==> src/rtl/pipe_shifter_if.sv <==
// pipe_shifter_if: valid/ready operation and result bundle for pipe_shifter
interface pipe_shifter_if #(
  parameter int WIDTH = 32,
  parameter int TAGW  = 4
);
  localparam int SHW = $clog2(WIDTH);
  logic             in_valid;
  logic             in_ready;
  logic [WIDTH-1:0] a;
  logic [SHW-1:0]   shamt;
  logic [2:0]       mode;
  logic [TAGW-1:0]  in_tag;
  logic             out_valid;
  logic             out_ready;
  logic [WIDTH-1:0] out8;
  logic [TAGW-1:0]  out_tag;
  modport master (
    output in_valid, a, shamt, mode, in_tag, out_ready,
    input  in_ready, out_valid, out8, out_tag
  );
  modport slave (
    input  in_valid, a, shamt, mode, in_tag, out_ready,
    output in_ready, out_valid, out8, out_tag
  );
endinterface

==> src/rtl/pipe_shifter.sv <==
// pipe_shifter: log2(WIDTH)-stage pipelined shifter/rotator, largest step first, whole-pipe stall on output backpressure
module pipe_shifter #(
  parameter int WIDTH = 32,
  parameter int TAGW  = 4
) (
  input logic           clk,
  input logic           rst_n,
  pipe_shifter_if.slave bus
);
  localparam int SHW = $clog2(WIDTH);
  logic stall;
  assign stall        = bus.out_valid && !bus.out_ready;
  assign bus.in_ready = !stall;
  for (genvar k = 0; k < SHW; k++) begin : g_st
    localparam int S = 1 << (SHW - 1 - k);
    logic             v, vq;
    logic [WIDTH-1:0] d, r, dq;
    logic [SHW-1:0]   s, sq;
    logic [2:0]       m, mq;
    logic [TAGW-1:0]  t, tq;
    if (k == 0) begin : g_src
      assign v = bus.in_valid;
      assign d = bus.a;
      assign s = bus.shamt;
      assign m = bus.mode;
      assign t = bus.in_tag;
    end else begin : g_src
      assign v = g_st[k-1].vq;
      assign d = g_st[k-1].dq;
      assign s = g_st[k-1].sq;
      assign m = g_st[k-1].mq;
      assign t = g_st[k-1].tq;
    end
    always_comb
      r = !s[SHW-1-k] ? d :
          m == 3'd0   ? {d[WIDTH-1-S:0], {S{1'b0}}} :
          m == 3'd1   ? {{S{1'b0}}, d[WIDTH-1:S]} :
          m == 3'd2   ? {{S{d[WIDTH-1]}}, d[WIDTH-1:S]} :
          m == 3'd3   ? {d[S-1:0], d[WIDTH-1:S]} :
          m == 3'd4   ? {d[WIDTH-1-S:0], d[WIDTH-1:WIDTH-S]} : d;
    always_ff @(posedge clk or negedge rst_n)
      if (!rst_n) begin
        vq <= 1'b0;
        dq <= '0;
        sq <= '0;
        mq <= '0;
        tq <= '0;
      end else if (!stall) begin
        vq <= v;
        dq <= r;
        sq <= s;
        mq <= m;
        tq <= t;
      end
  end
  assign bus.out_valid = g_st[SHW-1].vq;
  assign bus.out8      = g_st[SHW-1].dq;
  assign bus.out_tag   = g_st[SHW-1].tq;
endmodule
==> src/flat_wrapper.sv <==
// flat-port wrapper written by rule: the top's interface ports become plain ports
module pipe_shifter_flat 
#(
  parameter int WIDTH = 32,
  parameter int TAGW  = 4
)
  (clk, rst_n, bus_in_valid, bus_a, bus_shamt, bus_mode, bus_in_tag, bus_out_ready, bus_in_ready, bus_out_valid, bus_out8, bus_out_tag);
  pipe_shifter_if #(.WIDTH(WIDTH), .TAGW(TAGW)) bus_i ();
  input logic clk;
  input logic rst_n;
  input wire logic [$bits(bus_i.in_valid)-1:0] bus_in_valid;
  input wire logic [$bits(bus_i.a)-1:0] bus_a;
  input wire logic [$bits(bus_i.shamt)-1:0] bus_shamt;
  input wire logic [$bits(bus_i.mode)-1:0] bus_mode;
  input wire logic [$bits(bus_i.in_tag)-1:0] bus_in_tag;
  input wire logic [$bits(bus_i.out_ready)-1:0] bus_out_ready;
  output wire logic [$bits(bus_i.in_ready)-1:0] bus_in_ready;
  output wire logic [$bits(bus_i.out_valid)-1:0] bus_out_valid;
  output wire logic [$bits(bus_i.out8)-1:0] bus_out8;
  output wire logic [$bits(bus_i.out_tag)-1:0] bus_out_tag;
  assign bus_i.in_valid = bus_in_valid;
  assign bus_i.a = bus_a;
  assign bus_i.shamt = bus_shamt;
  assign bus_i.mode = bus_mode;
  assign bus_i.in_tag = bus_in_tag;
  assign bus_i.out_ready = bus_out_ready;
  assign bus_in_ready = bus_i.in_ready;
  assign bus_out_valid = bus_i.out_valid;
  assign bus_out8 = bus_i.out8;
  assign bus_out_tag = bus_i.out_tag;
  pipe_shifter #(.WIDTH(WIDTH), .TAGW(TAGW)) u_core (.clk(clk), .rst_n(rst_n), .bus(bus_i));
endmodule
==> config.mk <==
export PLATFORM = asap7
export DESIGN_NAME = pipe_shifter_flat
export DESIGN_NICKNAME = d
export VERILOG_FILES = /design/src/rtl/pipe_shifter_if.sv /design/src/rtl/pipe_shifter.sv /design/src/flat_wrapper.sv
export SDC_FILE = /design/constraint.sdc
export NUM_CORES = 1
export LEC_CHECK = 0
export BUFFER_PORTS_ARGS = -buffer_cell BUFx2_ASAP7_75t_R
export CAP_MARGIN = 20
export CORE_AREA = 0.8 0.8 23.4 23.6
export CORNER = TC
export CTS_BUF_LIST = BUFx8_ASAP7_75t_R
export CTS_CLUSTER_DIAMETER = 5
export DETAILED_ROUTE_END_ITERATION = 10
export DIE_AREA = 0 0 24.2 24.4
export SLEW_MARGIN = 10
export SYNTH_ARGS = -nofsm -noshare
export SYNTH_HDL_FRONTEND = slang
export SYNTH_SLANG_ARGS = --single-unit
==> constraint.sdc <==
# times in ps, capacitances in fF
create_clock -name clk -period 360 [get_ports clk]
set_input_delay 18 -clock clk [delete_from_list [all_inputs] [get_ports clk]]
set_output_delay 18 -clock clk [all_outputs]
set_load 5 [all_outputs]
==> results of run 1 <==
area by class of cell:
cell class | count | area (um2) | area share, %
flip-flops and latches | 207 | 78.47 | 33.86
clock inverters | 23 | 1.560 | 0.6733
clock buffers | 41 | 7.173 | 3.096
repair buffers | 238 | 18.74 | 8.085
multi-input cells | 1004 | 107.6 | 46.45
tie cells | 207 | 9.054 | 3.907
inverters | 94 | 4.199 | 1.812
well taps | 168 | 4.899 | 2.114
power breakdown:
group          internal (mW)  switching, mW  leakage, nW  total, mW
logic                   1.17           1.15          104       2.32
registers               1.15          0.432         37.4       1.58
clock network          0.404          0.293         11.3      0.697
metrics by stage:
step                cell area [um2]  power, mW
global route                  231.7      4.761
finish                        231.7      4.594
detailed placement            214.8      3.867
global placement              214.8      3.850
floorplan                     210.9      3.559
CTS                           231.6      4.592
logic make-up (layout without fill, tap and decap cells):
| kind of cell | count (synthesis) | count (layout) | share of synthesized area [%] |
|---|---|---|---|
| compound gates | 682 | 682 | 38.95 |
| simple gates | 319 | 319 | 14.13 |
| buf+inv | 237 | 396 | 7.780 |
| flops | 207 | 207 | 38.88 |
| xor+xnor | 3 | 3 | 0.2456 |
| other cells | 1 | 207 | 0.02167 |
worst max-delay path by stage:
stage / slack (ps) / from / end / cells after the start
after global routing: 15 / u_core.bus.out_valid$_DFFE_PN0N_ / u_core.g_st[0].dq[16]$_DFFE_PN0N_ / 6
after global placement: 55 / u_core.bus.out_valid$_DFFE_PN0N_ / u_core.g_st[0].dq[10]$_DFFE_PN0N_ / 4
after CTS: 40 / u_core.bus.out_valid$_DFFE_PN0N_ / u_core.g_st[0].dq[16]$_DFFE_PN0N_ / 6
after detailed placement: 55 / u_core.bus.out_valid$_DFFE_PN0N_ / u_core.g_st[0].dq[14]$_DFFE_PN0N_ / 4
after floorplan: 97 / u_core.g_st[0].mq[0]$_DFFE_PN0N_ / u_core.g_st[1].dq[20]$_DFFE_PN0N_ / 6
final: 26 / u_core.bus.out_valid$_DFFE_PN0N_ / u_core.g_st[0].dq[16]$_DFFE_PN0N_ / 6
layer usage:
layer | vias up | global-route usage [%] | share of wire, %
M3 | 868 | 21.50 | 53
M2 | 8915 | 21.73 | 37
M7 | - | 0 | 0.021
M4 | 133 | 1.822 | 6.9
M5 | 2 | 2.456 | 2.8
M1 | 5818 | - | -
M6 | 2 | 0 | 0
worst reg2reg max path, delay by kind of cell, from the launching register on:
family                 cells  stage delay (ps)
flip-flops                 1               67
AND/OR/NAND/NOR            1               30
buffers and inverters      3              163
AO/OA/AOI/OAI              2               55
what timing repair did:
action                     CTS  global route
hold endpoints to repair    93             1
hold buffers               112             1
setup endpoints to repair    1             0
gates resized for setup      0             0
registers in the layout, indices dropped and copies added, names as in the netlist:
| register | count |
|---|---|
| u_core.g_st.tq | 16 |
| u_core.g_st.sq | 10 |
| u_core.g_st.dq | 128 |
| u_core.g_st.mq | 12 |
| u_core.bus.out8 | 32 |
| u_core.g_st.vq | 4 |
| u_core.bus.out_tag | 4 |
| u_core.bus.out_valid | 1 |
layout by cell type, fill, tap and decap left out, types with 9 or more instances in the layout:
master         n
AO21x1       205
OA211x2       71
AOI211x1      25
BUFx2        197
BUFx6f         9
INVx2          9
AO221x1       48
BUFx8         41
AO22x1        26
NOR2x1        11
OR4x1         10
OA222x2       27
AOI21x1       74
DFFASRHQNx1  207
OR2x2         16
AND3x1        69
NAND2x1       33
OAI22x1       30
OAI21x1       11
INVx1         96
TIEHIx1      207
AND2x2       103
AO22x2        15
BUFx3         29
OR3x1         67
OA21x2       132
==> run metrics, run 1 <==
Ys Warns=1; Routed Antenna Nets=0; Crit Path Category=reg -> reg; CTS tree=built; WP data arrival=398 ps; post-route insts no fill=1982; Setup violations, final=0; die height=24.40 um; Iter 0 DRT Violations=572; MaxCap Viol Count=0; Worst Max-Slew Pin Slew=234.7 ps; Top FF cell, synth=DFFASRHQNx1; Worst R2R Path Depth=6; Num CTS Buffers=36; Antenna diodes=0; hpwl dp=3343 um; buffers added on ports=85; LEAKAGE=152.9 nW; Slew Viols, Final=0; ys async rst share=100.0%; Placer Congestion=0.5861; Initial Utilization=39.43%; CP top delay family=buffers and inverters; first-pass GRT wire length=7568 um; Clock Skews=5.369 ps; Seq/Total Area, Yosys=38.88%; Area growth syn-to-layout=14.80%; setup TNS=0 ps; DRT Pass-1 Iters=4; type of origin of the critical path=flip-flop; Reg clk slew, reported paths=14 ps; Gate Count Post-Synth=1449; Final Core Density=45.26%; worst reg2reg path startpoint=u_core.bus.out_valid$_DFFE_PN0N_; Worst Hold Class=in -> async; Routed M2 length=1797 um; Syn Area/Cell=0.1393 um2; area leader, netlist=DFFASRHQNx1; Sinks on Clock Net=207; register bit total from synthesis=207; status=finished, final reports clean; Clock Path Buffers=3; # H-tree levels=2; top-count cell post-synth=DFFASRHQNx1; WL M3=2543 um; Final Cycle Share=92.82%; routed wire length=4813 um; CP required=423 ps; Min Clock Period, post-route=334.1 ps; vias in the first global route=14125; final worst slack=25.87 ps; Clk Tree Root Cell=BUFx8; Vias/cell=7.940; post-synth top area share=38.88%; synth unique cells=40; CP Max Fanout=81; fmax=2993 MHz; Synth top cells by count=DFFASRHQNx1, AO21x1, OA21x2, AND2x2, BUFx2; filler instances=2601; Synth area leaders=DFFASRHQNx1, AO21x1, OA21x2, AND2x2, AOI21x1; GRT Total Usage=9.821%; Final Hold Fails=0; WL per Instance=2.428 um; worst-path cell chain=NOR2x2 -> INVx6 -> BUFx3 -> OA21x2 -> AO22x1 -> BUFx2; P per Cell Area=19820 nW/um2; CP Buf/Inv Count=3; Skew-Pair Late Insertion Delay=83 ps; share of layout cells above drive strength 1=37.49%; worst reg-to-reg setup slack=26 ps; post-CTS setup buffer count=0; I/O pins=86; Worst path slowest cell=DFFASRHQNx1; setup slack after placement=55.37 ps; Remaining DRCs=0; grt ovf=0; CP peak stage delay=67 ps; Site Rows=84; largest net degree at the start of global routing=115; Die X=24.20 um; core area=511.9 um2; Post-Syn Area=201.8 um2; Max-Slew Margin vs Limit=26.64%; Worst VDD drop=0.005323 V; RSZ-0062 raised after global routing=no; hold slack=5.541 ps; RR Endpoint=u_core.g_st[0].dq[16]$_DFFE_PN0N_; placed insts=1806; Via Count=15738; M4 WL=334 um; Worst setup EP type=flip-flop; Die ar.=590.5 um2; Total Nets Final=1836
No activity file was read; power rests on OpenSTA's default activity.
==> run 2: changes to the inputs <==
--- a/config.mk
+++ b/config.mk
@@ -13,6 +13,7 @@
 export CTS_CLUSTER_DIAMETER = 5
 export DETAILED_ROUTE_END_ITERATION = 10
 export DIE_AREA = 0 0 24.2 24.4
+export PLACE_DENSITY = 0.57
 export SLEW_MARGIN = 10
 export SYNTH_ARGS = -nofsm -noshare
 export SYNTH_HDL_FRONTEND = slang
==> run 2 against run 1 <==
Core utilization grew 0.13 points. Cell area grew 0.28%. Global-route usage grew 0.28 points. Clock skew shrank 0.35 ps. Sequential share of layout area shrank 0.093 points. Critical path depth shrank 2. Total power grew 0.60%. Routed wire length grew 2.4%. Via count shrank 0.17%. Critical path type is now reg -> out.
==> run metrics, run 2 (same netlist as run 1, synthesis figures left out) <==
hold_sp=bus_mode[2]; sequential power share=34.1% (-0.3 points); Clock Path Buffers=3 (unchanged); share of layout cells above drive strength 1=37.78% (+0.30 points); buffers added on ports=85 (unchanged); max reg flops=128 (unchanged); largest net degree at the start of global routing=105 (-8.7%); Via Count=15712 (-0.17%); Worst VDD drop=0.004445 V (-16%); CTS tree=built; first-pass GRT wire length=7719 um (+2.0%); Initial Utilization=39.43% (unchanged); hpwl dp=3393 um (+1.5%); Worst Max-Slew Pin Slew=161.0 ps (-73.74 ps); worst reg2reg path startpoint=u_core.bus.out_valid$_DFFE_PN0N_; Slew Viols, Final=0 (unchanged); # H-tree levels=2 (unchanged); CP Max Fanout=48 (-41%); RSZ-0062 raised after global routing=no; Final Hold Fails=0 (unchanged); MaxCap Viol Count=0 (unchanged); largest register by flop count=u_core.g_st.dq; hold path depth=3; Iter 0 DRT Violations=483 (-16%); Clk Tree Root Cell=BUFx8; vias in the first global route=13966 (-1.1%); Site Rows=84 (unchanged); die height=24.40 um (unchanged); P_sw=1.884 mW (+0.62%); CP required=342 ps (-81 ps); routed wire length=4930 um (+2.4%); type of origin of the critical path=flip-flop; Routed M2 length=1865 um (+3.8%); Total Nets Final=1842 (+0.33%); Final Cycle Share=94.45% (+1.6 points); Power, Total=4.621 mW (+0.60%); Die X=24.20 um (unchanged); Remaining DRCs=0 (unchanged); Num CTS Buffers=36 (unchanged); M4 WL=311 um (-6.9%); Placer Congestion=0.5840 (-0.36%); Reg clk slew, reported paths=14 ps (about the same); Worst R2R Path Depth=4 (-2); DRT Pass-1 Iters=4 (unchanged); Routed Antenna Nets=0 (unchanged); WL M3=2644 um (+4.0%); fmax=2941 MHz (-1.7%); Internal Power=2.737 mW (+0.59%); Worst Hold Class=in -> reg; Crit Path Category=reg -> out; Setup violations, final=0 (unchanged); Vias/cell=7.899 (-0.52%); Skew-Pair Late Insertion Delay=83 ps (about the same); Worst setup EP type=output port; RR Endpoint=u_core.g_st[0].dq[12]$_DFFE_PN0N_; setup TNS=0 ps (unchanged); Sw Ratio=40.78% (about the same); Clock Skews=5.018 ps (-0.3512 ps); Antenna diodes=0 (unchanged); I/O pins=86 (unchanged); Min Clock Period, post-route=340.0 ps (+5.891 ps); commonest cells after routing, fill and taps aside=DFFASRHQNx1, TIEHIx1, AO21x1; Final Core Density=45.39% (+0.13 points); grt ovf=0 (unchanged); core area=511.9 um2 (unchanged); Area growth syn-to-layout=15.12%; GRT Total Usage=10.10% (+0.28 points); WP data arrival=322 ps (-76 ps); WL per Instance=2.479 um (+2.1%); Min-Delay Endpoint=u_core.g_st[0].mq[2]$_DFFE_PN0N_; clock network fraction of total power=15.5% (+0.3 points); Die ar.=590.5 um2 (unchanged); LEAKAGE=153.6 nW (+0.51%); Logic pwr share=50.4% (about the same); Sinks on Clock Net=207 (unchanged); status=finished, final reports clean; Max-Slew Margin vs Limit=49.69% (+23 points); P per Cell Area=19890 nW/um2 (+0.33%); worst reg-to-reg setup slack=21 ps (-4 ps)
## run 2: what timing repair did
item                       4_1_cts  5_1_grt
hold buffers                   114        0
hold endpoints to repair       106        0
setup endpoints to repair        0        0
setup buffers                    0        0
## run 2: through the flow
| stage | cell area (um2) | cells | worst slack, ps | hold slack, ps |
|---|---|---|---|---|
| 6_report | 232.4 | 1989 | 19.97 | 6.220 |
| 5_1_grt | 232.4 | 1989 | 4.710 | 1.102 |
| 4_1_cts | 232.4 | 1989 | 18.08 | 0.5853 |
| 3_5_place_dp | 214.9 | 1810 | 46.27 | 39.97 |
| 3_3_place_gp | 214.9 | 1810 | 53.77 | 42.03 |
| 2_1_floorplan | 210.9 | 1655 | 96.87 | -3.163 |
## run 2: power groups by stage
stage	clock network, mW	logic [mW]	registers, mW
final	0.715	2.33	1.58
after global routing	0.754	2.44	1.60
after CTS	0.726	2.33	1.57
after detailed placement	0	2.29	1.59
after global placement	0	2.28	1.59
after floorplan	0	2.09	1.47
## run 2: critical path: stages (launching register included)
cell and delay (ps):
DFFASRHQNx1 67, NOR2x2 30, INVx6 31, BUFx6f 49
BUFx2 40
## run 2: worst max path at each step
stage | from | end | slack [ps] | cells after the start
after global placement | u_core.bus.out_valid$_DFFE_PN0N_ | u_core.g_st[0].dq[13]$_DFFE_PN0N_ | 54 | 4
after CTS | u_core.bus.out_valid$_DFFE_PN0N_ | bus_in_ready | 18 | 4
after detailed placement | u_core.bus.out_valid$_DFFE_PN0N_ | u_core.g_st[0].dq[13]$_DFFE_PN0N_ | 46 | 4
final | u_core.bus.out_valid$_DFFE_PN0N_ | bus_in_ready | 20 | 4
after floorplan | u_core.g_st[0].mq[0]$_DFFE_PN0N_ | u_core.g_st[1].dq[20]$_DFFE_PN0N_ | 97 | 6
after global routing | u_core.bus.out_valid$_DFFE_PN0N_ | bus_in_ready | 5 | 4
## run 2: final cells by class
type,count,area (um2)
fill,2626,279.6
multi-input combinational,1004,107.6
sequential,207,78.47
timing repair buffer,244,19.06
tie,207,9.054
clock buffer,42,7.348
tap,168,4.899
inverter,94,4.199
clock inverter,23,1.706
## run 2: routing by layer
metal | global-route usage [%] | up-vias | part of all wire (%)
M7 | 0 | - | 0
M6 | 0 | 0 | 0
M5 | 2.117 | 0 | 2.2
M4 | 1.572 | 106 | 6.3
M3 | 22.22 | 789 | 54
M2 | 22.86 | 8986 | 38
M1 | - | 5831 | -
